<file path="config.mk">
export PLATFORM = ihp-sg13g2
export DESIGN_NAME = vga_sync_gen
export DESIGN_NICKNAME = d
export VERILOG_FILES = /design/src/rtl/vga_sync_gen_pkg.sv /design/src/rtl/vga_timing_cnt.sv /design/src/rtl/vga_sync_gen.sv
export SDC_FILE = /design/constraint.sdc
export NUM_CORES = 1
export LEC_CHECK = 0
export BUFFER_PORTS_ARGS = -buffer_cell sg13g2_buf_2
export CORE_MARGIN = 25
export CORE_UTILIZATION = 27
export CTS_CLUSTER_SIZE = 4
export DETAILED_ROUTE_END_ITERATION = 7
export SLEW_MARGIN = 5
export SYNTH_ARGS = -nofsm -noshare
export SYNTH_HDL_FRONTEND = slang
export SYNTH_HIERARCHICAL = 1
export SYNTH_SLANG_ARGS = --single-unit
</file>
<file path="constraint.sdc">
create_clock -name clock -period 4.5 [get_ports clock]
set_input_delay 0.225 -clock clock [delete_from_list [all_inputs] [get_ports clock]]
set_output_delay 0.225 -clock clock [all_outputs]
set_load 0.005 [all_outputs]
</file>
<file path="src/rtl/vga_sync_gen_pkg.sv">
// VGA sync generator: shared timing helpers and test-bar colour table.
// Used by vga_sync_gen and vga_timing_cnt.
package vga_sync_gen_pkg;

    typedef struct packed {
        logic r;
        logic g;
        logic b;
    } bar_rgb_t;

    typedef enum logic [2:0] {
        BAR_WHITE   = 3'd0,
        BAR_YELLOW  = 3'd1,
        BAR_CYAN    = 3'd2,
        BAR_GREEN   = 3'd3,
        BAR_MAGENTA = 3'd4,
        BAR_RED     = 3'd5,
        BAR_BLUE    = 3'd6,
        BAR_BLACK   = 3'd7
    } bar_e;

    localparam int NUM_BARS = 8;

    function automatic int blank_len(
        input int front,
        input int sync,
        input int back
    );
        return front + sync + back;
    endfunction

    function automatic int total_len(
        input int front,
        input int sync,
        input int back,
        input int act
    );
        return front + sync + back + act;
    endfunction

    function automatic int bar_width(input int act);
        return (act / NUM_BARS > 0) ? act / NUM_BARS : 1;
    endfunction

    function automatic bar_rgb_t bar_color(input logic [2:0] idx);
        bar_rgb_t c;
        unique case (bar_e'(idx))
            BAR_WHITE:   c = '{r: 1'b1, g: 1'b1, b: 1'b1};
            BAR_YELLOW:  c = '{r: 1'b1, g: 1'b1, b: 1'b0};
            BAR_CYAN:    c = '{r: 1'b0, g: 1'b1, b: 1'b1};
            BAR_GREEN:   c = '{r: 1'b0, g: 1'b1, b: 1'b0};
            BAR_MAGENTA: c = '{r: 1'b1, g: 1'b0, b: 1'b1};
            BAR_RED:     c = '{r: 1'b1, g: 1'b0, b: 1'b0};
            BAR_BLUE:    c = '{r: 1'b0, g: 1'b0, b: 1'b1};
            BAR_BLACK:   c = '{r: 1'b0, g: 1'b0, b: 1'b0};
            default:     c = '{r: 1'b0, g: 1'b0, b: 1'b0};
        endcase
        return c;
    endfunction

endpackage

</file>
<file path="src/rtl/vga_timing_cnt.sv">
// Horizontal/vertical position counters with wrap and line-end strobe.
// Both counters live in the pixel clock domain.
module vga_timing_cnt
    import vga_sync_gen_pkg::*;
#(
    parameter int H_W     = 11,
    parameter int V_W     = 11,
    parameter int H_TOTAL = 1040,
    parameter int V_TOTAL = 666
) (
    input  logic           clock,
    input  logic           aresetn,
    output logic [H_W-1:0] hpos,
    output logic [V_W-1:0] vpos,
    output logic           line_end
);

    localparam logic [H_W-1:0] H_LAST = H_W'(H_TOTAL - 1);
    localparam logic [V_W-1:0] V_LAST = V_W'(V_TOTAL - 1);

    assign line_end = (hpos == H_LAST);

    always_ff @(posedge clock) begin
        if (!aresetn) begin
            hpos <= '0;
            vpos <= '0;
        end else if (line_end) begin
            hpos <= '0;
            if (vpos == V_LAST) begin
                vpos <= '0;
            end else begin
                vpos <= vpos + V_W'(1);
            end
        end else begin
            hpos <= hpos + H_W'(1);
        end
    end

endmodule

</file>
<file path="src/rtl/vga_sync_gen.sv">
// VGA sync/blank generator with lead-time pixel request and RGB pipeline.
// Define VGA_SYNC_GEN_TESTPAT_EN to add pattern_sel and the colour-bar source.
module vga_sync_gen
    import vga_sync_gen_pkg::*;
#(
    parameter int   H_TOTAL_WIDTH = 11,
    parameter int   V_TOTAL_WIDTH = 11,
    parameter int   COLOR_IN_W    = 10,
    parameter int   COLOR_OUT_W   = 8,
    parameter logic POLARITY      = 1'b1,
    parameter int   H_FRONT       = 56,
    parameter int   H_SYNC        = 120,
    parameter int   H_BACK        = 64,
    parameter int   H_ACT         = 800,
    parameter int   V_FRONT       = 37,
    parameter int   V_SYNC        = 6,
    parameter int   V_BACK        = 23,
    parameter int   V_ACT         = 600,
    parameter int   REQ_LEAD      = 1
) (
    input  logic                     clock,
    input  logic                     aresetn,
`ifdef VGA_SYNC_GEN_TESTPAT_EN
    input  logic                     pattern_sel,
`endif
    input  logic [COLOR_IN_W-1:0]    R_in,
    input  logic [COLOR_IN_W-1:0]    G_in,
    input  logic [COLOR_IN_W-1:0]    B_in,
    output logic                     req,
    output logic [H_TOTAL_WIDTH-1:0] req_x,
    output logic [V_TOTAL_WIDTH-1:0] req_y,
    output logic [COLOR_OUT_W-1:0]   R_out,
    output logic [COLOR_OUT_W-1:0]   G_out,
    output logic [COLOR_OUT_W-1:0]   B_out,
    output logic                     h_sync,
    output logic                     v_sync,
    output logic                     blank_n,
    output logic                     sync_n,
    output logic                     vga_clk,
    output logic                     frame_start,
    output logic                     line_start
);

    localparam int HW = H_TOTAL_WIDTH;
    localparam int VW = V_TOTAL_WIDTH;
    localparam int CW = COLOR_OUT_W;

    localparam int H_BLANK = blank_len(H_FRONT, H_SYNC, H_BACK);
    localparam int H_TOTAL = total_len(H_FRONT, H_SYNC, H_BACK, H_ACT);
    localparam int V_BLANK = blank_len(V_FRONT, V_SYNC, V_BACK);
    localparam int V_TOTAL = total_len(V_FRONT, V_SYNC, V_BACK, V_ACT);

    localparam logic [HW-1:0] H_BLANK_P = HW'(H_BLANK);
    localparam logic [HW-1:0] H_SYNC_LO = HW'(H_FRONT);
    localparam logic [HW-1:0] H_SYNC_HI = HW'(H_FRONT + H_SYNC - 1);
    localparam logic [VW-1:0] V_BLANK_P = VW'(V_BLANK);
    localparam logic [VW-1:0] V_SYNC_LO = VW'(V_FRONT);
    localparam logic [VW-1:0] V_SYNC_HI = VW'(V_FRONT + V_SYNC - 1);
    localparam logic [VW-1:0] V_LAST    = VW'(V_TOTAL - 1);
    localparam logic [HW:0]   H_TOTAL_E = (HW + 1)'(H_TOTAL);
    localparam logic [HW:0]   LEAD_E    = (HW + 1)'(REQ_LEAD);

    logic [HW-1:0] hpos;
    logic [VW-1:0] vpos;
    logic          line_end;

    vga_timing_cnt #(
        .H_W     (HW),
        .V_W     (VW),
        .H_TOTAL (H_TOTAL),
        .V_TOTAL (V_TOTAL)
    ) u_cnt (
        .clock    (clock),
        .aresetn  (aresetn),
        .hpos     (hpos),
        .vpos     (vpos),
        .line_end (line_end)
    );

    // Request position runs REQ_LEAD pixels ahead, wrapping into the next line/frame
    logic [HW:0]   lead_sum;
    logic          lead_wrap;
    logic [HW-1:0] lead_h;
    logic [VW-1:0] lead_v;

    assign lead_sum  = {1'b0, hpos} + LEAD_E;
    assign lead_wrap = (lead_sum >= H_TOTAL_E);
    assign lead_h    = lead_wrap ? HW'(lead_sum - H_TOTAL_E)
                                 : HW'(lead_sum);

    always_comb begin
        lead_v = vpos;
        if (lead_wrap) begin
            lead_v = (vpos == V_LAST) ? '0 : vpos + VW'(1);
        end
    end

    assign req   = (lead_h >= H_BLANK_P) && (lead_v >= V_BLANK_P);
    assign req_x = req ? lead_h - H_BLANK_P : '0;
    assign req_y = req ? lead_v - V_BLANK_P : '0;

    logic cur_act;
    logic cur_hs;
    logic cur_vs;
    logic cur_first_x;

    assign cur_act     = (hpos >= H_BLANK_P) && (vpos >= V_BLANK_P);
    assign cur_hs      = (hpos >= H_SYNC_LO) && (hpos <= H_SYNC_HI);
    assign cur_vs      = (vpos >= V_SYNC_LO) && (vpos <= V_SYNC_HI);
    assign cur_first_x = (hpos == H_BLANK_P);

    logic [CW-1:0] r_conv;
    logic [CW-1:0] g_conv;
    logic [CW-1:0] b_conv;

    if (COLOR_IN_W >= COLOR_OUT_W) begin : g_trunc
        localparam int SH = COLOR_IN_W - COLOR_OUT_W;
        assign r_conv = CW'(R_in >> SH);
        assign g_conv = CW'(G_in >> SH);
        assign b_conv = CW'(B_in >> SH);
    end else begin : g_pad
        localparam int SH = COLOR_OUT_W - COLOR_IN_W;
        assign r_conv = CW'(R_in) << SH;
        assign g_conv = CW'(G_in) << SH;
        assign b_conv = CW'(B_in) << SH;
    end

    logic [CW-1:0] pix_r;
    logic [CW-1:0] pix_g;
    logic [CW-1:0] pix_b;

`ifdef VGA_SYNC_GEN_TESTPAT_EN
    localparam int BAR_W = bar_width(H_ACT);

    logic [HW-1:0] act_x;
    logic [HW-1:0] bar_raw;
    logic [2:0]    bar_idx;
    bar_rgb_t      bar;

    // Any remainder pixels past the eighth bar stay black
    assign act_x   = hpos - H_BLANK_P;
    assign bar_raw = act_x / HW'(BAR_W);
    assign bar_idx = (bar_raw > HW'(7)) ? 3'd7 : bar_raw[2:0];
    assign bar     = bar_color(bar_idx);

    assign pix_r = pattern_sel ? {CW{bar.r}} : r_conv;
    assign pix_g = pattern_sel ? {CW{bar.g}} : g_conv;
    assign pix_b = pattern_sel ? {CW{bar.b}} : b_conv;
`else
    assign pix_r = r_conv;
    assign pix_g = g_conv;
    assign pix_b = b_conv;
`endif

    logic hs_q;
    logic vs_q;

    always_ff @(posedge clock) begin
        if (!aresetn) begin
            R_out       <= '0;
            G_out       <= '0;
            B_out       <= '0;
            hs_q        <= 1'b0;
            vs_q        <= 1'b0;
            blank_n     <= 1'b0;
            frame_start <= 1'b0;
            line_start  <= 1'b0;
        end else begin
            R_out       <= cur_act ? pix_r : '0;
            G_out       <= cur_act ? pix_g : '0;
            B_out       <= cur_act ? pix_b : '0;
            hs_q        <= cur_hs;
            vs_q        <= cur_vs;
            blank_n     <= cur_act;
            frame_start <= cur_act && cur_first_x && (vpos == V_BLANK_P);
            line_start  <= cur_act && cur_first_x;
        end
    end

    // Polarity is a wiring choice on the registered raw sync
    assign h_sync  = POLARITY ? hs_q : ~hs_q;
    assign v_sync  = POLARITY ? vs_q : ~vs_q;
    assign sync_n  = 1'b1;
    assign vga_clk = ~clock;

endmodule

</file>
Word level (Yosys, flattened, before mapping)
Index checks and enable logic that the tools add are counted.

Register bits after elaboration: 51. Bits in latches: 0. Memory bits (writable): 0. Memory bits (read-only): 0. Bits of input ports: 32. Memories: 0.

$add $sub $neg: 6. $mul: 0. Divide/modulo/power cells: 0. Magnitude comparators: 9. Equality and inequality tests: 4. Shifts and indexed selects: 0. Multiplexer cells: 5. Bitwise gates (word level): 2. Reduce and logical (&&, ||, !) cells: 8.

Operators with widths (count): $mux 11 (5); $add 11x1->11 const B (2); $ge 11x6->1 const B (2); $ge 11x7->1 const B (2); $ge 11x8->1 const B (2); $add 11x1->12 const B (1); $ge 12x11->1 const B (1); $eq 11x10->1 const B (1); $eq 11x11->1 const B (1); $eq 11x7->1 const B (1); $eq 11x8->1 const B (1); $le 11x6->1 const B (1); $le 11x8->1 const B (1); $sub 11x11->11 const B (1); $sub 11x7->11 const B (1); $sub 11x8->11 const B (1); $logic_and 1x1->1 (6); $not 1->1 (2); $reduce_and 2->1 (1); $reduce_or 2->1 (1).

Logic depth before layout (Yosys ltp)
Gate-level depths: netlist of the first run.

Depth after elaboration: 6. Gate-level depth with buffers: 10. Mapped depth without buffers: 6.

Hierarchy
The synthesis of the first run kept the hierarchy.

Modules (own cells, without submodules): vga_sync_gen (times used 1, cells each 231, area each 3467.1 µm², sequential area each 1420.7 µm²); vga_timing_cnt (times used 1, cells each 119, area each 2041.2 µm², sequential area each 1077.8 µm²).

==> results of run 1 <==
==> routing by layer <==
metal   GRT usage  vias up
Metal2      0.110     1187
Metal1          -     1475
Metal4          0        0
Metal3     0.0654       43
Metal5          0        -
==> metrics by stage <==
step,area (µm²),hold slack (ns),setup slack (ns),utilization,instances
global placement,6510,0.306,1.94,0.328,487
global route,6740,0.177,1.60,0.339,500
CTS,6740,0.184,1.74,0.339,500
floorplan,5860,0.248,2.00,-,399
detailed placement,6510,0.306,1.94,0.328,487
finish,6740,0.197,1.75,0.339,500
==> power by group <==
| part | internal, mW | switching, mW | total [mW] |
|---|---|---|---|
| Clock | 0.155 | 0.120 | 0.276 |
| Sequential | 0.616 | 0.00147 | 0.617 |
| Combinational | 0.00895 | 0.0139 | 0.0229 |
==> worst max-delay path, cell delays in order <==
cell	delay [ns]
buf_8	0.09
buf_8	0.09
inv_1	0.03
buf_2	0.07
==> state kept, by name (all words and copies together) (netlist names) <==
register,count
v_sync,1
frame_start,1
u_cnt/vpos,11
R_out,8
u_cnt/hpos,11
G_out,8
line_start,1
blank_n,1
h_sync,1
B_out,8
==> cell usage in the layout, fill, tap and decap left out, types with 2 or more instances in the layout <==
| master | n |
|---|---|
| buf_2 | 77 |
| tiehi | 52 |
| dfrbpq_1 | 51 |
| and2_1 | 37 |
| nor2_1 | 35 |
| buf_1 | 26 |
| nand2_1 | 24 |
| inv_1 | 19 |
| o21ai_1 | 19 |
| nand3_1 | 16 |
| nor3_1 | 16 |
| xor2_1 | 16 |
| xnor2_1 | 14 |
| a21oi_1 | 14 |
| nand4_1 | 10 |
| nor2_2 | 9 |
| buf_8 | 9 |
| and4_1 | 8 |
| nand2b_1 | 8 |
| nor4_1 | 7 |
| a22oi_1 | 6 |
| nor2b_1 | 5 |
| and3_1 | 5 |
| a21o_1 | 4 |
| or2_1 | 3 |
| a221oi_1 | 2 |
==> final cells by class <==
class                      count  area, µm²
clock buffer                  10        221
sequential                    51       2500
tie                           53        385
clock inverter                 5       27.2
multi-input combinational    265       2660
fill                        1324      13100
timing repair buffer         102        878
inverter                      14       76.2
==> worst paths after layout <==
path / start / slack, ns / to
setup / recovery: clock / 1.75 / vga_clk
hold / removal: G_in[9] / 0.20 / G_out[7]$_SDFF_PN0_
setup reg to reg: u_cnt/hpos[1]$_SDFF_PP0_ / 2.89 / u_cnt/vpos[9]$_SDFFE_PN0P_
hold reg to reg: u_cnt/vpos[4]$_SDFFE_PN0P_ / 0.37 / v_sync$_SDFF_PN0_
==> summary.md, run 1 <==
| Metric | Value |
|---|---|
| Number of antenna-violating nets in the routed design | 0 |
| Vertical extent of the die | about 190 µm |
| Dpl hpwl | 9790 µm |
| Count of cells along the worst register-to-register path | 6 |
| Clock tree from TritonCTS | done |
| Skew-Pair Late Insertion Delay | 0.18 ns |
| Headroom to the max-slew limit | 0.832 |
| Number of port buffers | between 70 and 80 |
| Run status | finished clean |
| N_taps | 0 |
| Number of gates resized after cts | 0 |
| Mean instance size in the synthesized netlist | 15.7 µm² |
| Length of routed Metal4 wiring | approximately 180 µm |
| Fraction of layout cells with a size suffix above 1 | 0.196 |
| Overall Power | about 920 µW |
| # nets final | 530 |
| Crit end category | output pin |
| Starting density of the core | 0.276 |
| Worst slew pin tran | approximately 0.42 ns |
| Average routed wire per standard cell | 23.8 µm |
| Number of iterations in the first detailed-routing pass | 4 |
| Maximum buffer depth of the clock tree | 2 |
| Tightest Hold Check Type | in -> reg |
| Count of vias placed by the detailed router | ~2700 |
| Metal2 Routed Length | around 6500 µm |
| Global-route wire length before repair | ~18000 µm |
| Antenna diodes | 0 |
| Area added between synthesis and finish | 22.8% |
| First DRT Iteration DRCs | 91 |
| Total negative setup slack | 0 ns |
| Crit path DAT | around 2.5 ns |
| Die span in x | a little under 200 µm |
| Launching element type of the critical path | clock port |
| Top-level port count | 86 |
| Routability congestion estimate | about 0.55 |
| Unrepaired setup endpoints after global routing | false |
| Leakage power figure | around 840 nW |
| Number of design rule violations left after detail routing | 0 |
| Finish-stage setup viols | 0 |
| Clock-pin slew of the registers on the worst-case setup and hold paths | about 0.030 ns |
| Largest clock skew in the final design | roughly 0.0044 ns |
| Final Routed Wirelength | about 12000 µm |
| Mapped cell area | approximately 5500 µm² |
| Number of clock buffers inserted by TritonCTS | 9 |
| GR Util All Layers | 0.0426 |
| Metal3 Routed Length | 5240 µm |
| Std cell rows | 37 |
| Area enclosed by the die boundary | around 37000 µm² |
| Crit-path max FO | 8 |
| Number of H-tree levels | 3 |
| Synthesis Warnings | 4 |
| Root buffer selected by CTS | buf_8 |
| Maximum number of pins on one net before global-route repair | 9 |
| Max Cap Violations | 0 |
| Number of instances on the worst hold path | 2 |
| Final hold viol count | 0 |
| Number of global-route vias before repair | ~2700 |
| Pins over their fanout limit | 0 |
| Overflow after GRT | 0 |
| Via density per instance | approximately 5.4 |
| Top layer used by detailed routing | Metal4 |
| Endpoint required time on the critical path | about 4.3 ns |
| Core Box Area | about 20000 µm² |
| Start-to-end type of the worst setup path | clk -> out |
| Number of pins with negative max-slew slack in the final report | 0 |
| Synth Instances | between 300 and 400 |
| Number of setup buffers added after CTS | 0 |
| Peak ir drop on the vdd network | approximately 0.74 mV |
| Power density over the cells | 136 nW/µm² |
| Antenna violations before repair | 0 |
| Number of hold-repair buffers added at the cts stage | 0 |
Note: power is estimated with default switching activity, not from simulation.
==> run 2, diff against run 1 <==
--- a/config.mk
+++ b/config.mk
@@ -5,6 +5,7 @@
 export SDC_FILE = /design/constraint.sdc
 export NUM_CORES = 1
 export LEC_CHECK = 0
+export ABC_AREA = 1
 export BUFFER_PORTS_ARGS = -buffer_cell sg13g2_buf_2
 export CORE_MARGIN = 25
 export CORE_UTILIZATION = 27
==> constraint.sdc (replaced) <==
create_clock -name clock -period 2.6 [get_ports clock]
set_input_delay 0.13 -clock clock [delete_from_list [all_inputs] [get_ports clock]]
set_output_delay 0.13 -clock clock [all_outputs]
set_load 0.005 [all_outputs]
==> run 2 against run 1 <==
Compared with the run above: register-to-register slack got worse by 1.7 ns; core utilization is 2.8 points higher; clock-buffer cell count up 1; sequential power rose by 73%; combinational power up 98%; hold slack lost 0.090 ns; first-iteration DRC count is 1.1% higher; via count is 8.5% higher; critical path depth up 16; sequential cell count unchanged; synthesized area rose by 1.6%; largest cell class unchanged.
==> summary.md, run 2 <==
| Metric | Value |
|---|---|
| Ranking of synthesized cells by instance count | inv_1 (53), nor2_1 (53), dfrbpq_1 (51), nand2_1 (43), nor3_1 (36) |
| Area added between synthesis and finish | 31.8% |
| # nets final | a little over 600 |
| Clock-pin slew of the registers on the worst-case setup and hold paths | roughly 0.03 ns |
| Pins over their fanout limit | 0 |
| Mean instance size in the synthesized netlist | 14.0 µm² |
| Overall Power | roughly 1.6 mW |
| Top-level port count | 86 |
| Proportion of synthesized area in mux cells | 0 |
| Utilization after layout | 0.368 |
| Die span in x | slightly below 200 µm |
| Most frequent standard cell in the layout excluding fill and tap cells | buf_2 |
| Leading registers by flop count | u_cnt/hpos (11), u_cnt/vpos (11) |
| Number of design rule violations left after detail routing | 0 |
| Max Cap Violations | 0 |
| Maximum buffer depth of the clock tree | 2 |
| Headroom to the max-slew limit | 0.873 |
| Antenna diodes | 0 |
| Number of pins with negative max-slew slack in the final report | 0 |
| Power density over the cells | between 200 and 250 nW/µm² |
| Launching element type of the critical path | register |
| Start-to-end type of the worst setup path | reg -> out |
| Std cell rows | 37 |
| Final worst slack | about 0.13 ns |
| Antenna violations before repair | 0 |
| Area occupied by multi-input gates | between 2000 and 3000 µm² |
| Post-synthesis cell type count | 28 |
| Root buffer selected by CTS | buf_8 |
| First DRT Iteration DRCs | 92 |
| Filler cell count in the final layout | roughly 1300 |
| Number of antenna-violating nets in the routed design | 0 |
| Fraction of layout cells with a size suffix above 1 | 0.252 |
| Clock tree from TritonCTS | done |
| Worst reg2reg startpoint | u_cnt/vpos[2]$_SDFFE_PN0P_ |
| Final hold viol count | 0 |
| Average routed wire per standard cell | about 20 µm |
| Final Routed Wirelength | about 12000 µm |
| Skew-Pair Late Insertion Delay | around 0.17 ns |
| Startpoint of the worst hold path | G_in[4] |
| Crit end category | output pin |
| Peak ir drop on the vdd network | 1.66 mV |
| Leakage power figure | around 820 nW |
| Simple-gate portion of the synthesized area | 0.399 |
| Mapped cell area | roughly 5600 µm² |
| Number of port buffers | 77 |
| Maximum number of pins on one net before global-route repair | 9 |
| Final worst path period share | 0.951 |
| Sequential element share of the synthesized area | 0.448 |
| Synth Instances | roughly 400 |
| Number of iterations in the first detailed-routing pass | 4 |
| Xor/xnor share of the synthesized area | 0.0494 |
| Number of H-tree levels | 3 |
| Finish-stage setup viols | 0 |
| Number of clock buffers inserted by TritonCTS | 9 |
| Combinational family with the most area after synthesis | simple AND/OR/NAND/NOR gates |
| Leading register cell type out of synthesis | dfrbpq_1 |
| Number of global-route vias before repair | ~2800 |
| Synth area leader | dfrbpq_1 |
| Crit path DAT | 2.34 ns |
| Starting density of the core | 0.279 |
| Overflow after GRT | 0 |
| Max Clock Freq | roughly 400 MHz |
| Total negative setup slack | 0 ns |
| N_taps | 0 |
| Via density per instance | ~5.0 |
| Run status | finished clean |
| Largest clock skew in the final design | 0.00273 ns |
| Routability congestion estimate | 0.565 |
| Vertical extent of the die | about 190 µm |
| Most frequent cells in the layout | buf_2 (79), inv_1 (57), buf_1 (54) |
| Dpl hpwl | roughly 9400 µm |
| Top cells by area, synth | dfrbpq_1 (45%), nor2_1 (6.9%), nor3_1 (5.8%) |
| GR Util All Layers | 0.0402 |
| Tightest Hold Check Type | in -> reg |
| Area enclosed by the die boundary | between 30000 and 40000 µm² |
| Synthesis Warnings | 4 |
| Post-place setup slack | between 0.1 and 0.15 ns |
| Crit path time final | ~2.5 ns |
| Start point of the critical path | u_cnt/hpos[0]$_SDFF_PP0_ |
| Count of vias placed by the detailed router | between 2000 and 3000 |
| Worst slew pin tran | roughly 0.32 ns |
| Global-route wire length before repair | 17300 µm |
| Top cell type's share of synthesized area | 0.448 |
| Area fraction in compound gates after synthesis | 0.0348 |
| Yosys reg bits | between 50 and 60 |
| Core Box Area | ~20000 µm² |
| Endpoint required time on the critical path | 2.47 ns |
| Area taken by flip-flops and latches | around 2500 µm² |
| Crit-path max FO | 8 |
## run 2: worst paths after layout
path	end	slack, ns	depth (start not counted)
max	req_x[5]	0.13	20
min	G_out[2]$_SDFF_PN0_	0.11	2
max reg2reg	G_out[0]$_SDFF_PN0_	1.15	9
min reg2reg	u_cnt/hpos[2]$_SDFF_PP0_	0.34	2
## run 2: timing repair
action                                  in CTS  in global routing
endpoints found under the setup margin      16                 22
setup buffers                                2                 39
pin swaps                                    3                 20
resized for setup                            4                 17
hold buffers                                 0                  0
## run 2: per-layer routing
layer / global-route usage / vias up / routed length [µm]
Metal5: 0 / - / 0
Metal4: 0.000960 / 0 / 412
Metal3: 0.0736 / 71 / 5900
Metal2: 0.0876 / 1219 / 5530
Metal1: - / 1646 / -
## run 2: per-stage QoR
stage | cell area (µm²) | hold WS (ns) | cells
2_1_floorplan | 5950 | 0.153 | 449
6_report | 7360 | 0.106 | 592
4_1_cts | 7000 | 0.0924 | 553
3_5_place_dp | 6710 | 0.211 | 537
5_1_grt | 7360 | 0.0877 | 592
3_3_place_gp | 6710 | 0.211 | 537
## run 2: cell families after synthesis
logic type | count (synthesis)
xor+xnor | 19
simple gates | 244
compound gates | 21
other cells | 3
flops | 51
buf+inv | 61
## run 2: worst max-delay path, stage by stage, from the launching register on
cell,delay [ns]
dfrbpq_2,0.20
nand3_1,0.14
nor2_2,0.09
nand3_1,0.15
nand2_1,0.08
nand2_1,0.07
nand2_2,0.06
nand4_1,0.11
buf_2,0.11
nor2_2,0.08
nand3_1,0.13
nor2_2,0.12
buf_1,0.10
nor3_2,0.04
inv_2,0.05
nand3_1,0.14
nor3_2,0.13
buf_8,0.11
buf_4,0.11
nor3_1,0.04
buf_2,0.09
## run 2: power breakdown
group | total [mW] | internal [mW] | switching [mW]
clock | 0.476 | 0.273 | 0.203
combinational | 0.0453 | 0.0225 | 0.0228
sequential | 1.07 | 1.07 | 0.00225
## run 2: layout make-up
class,instances,area share
Clock buffer,11,0.0311
Inverter,54,0.0409
Clock inverter,5,0.00370
Multi-Input combinational cell,284,0.374
Tie cell,53,0.0523
Timing Repair Buffer,134,0.157
Sequential cell,51,0.341
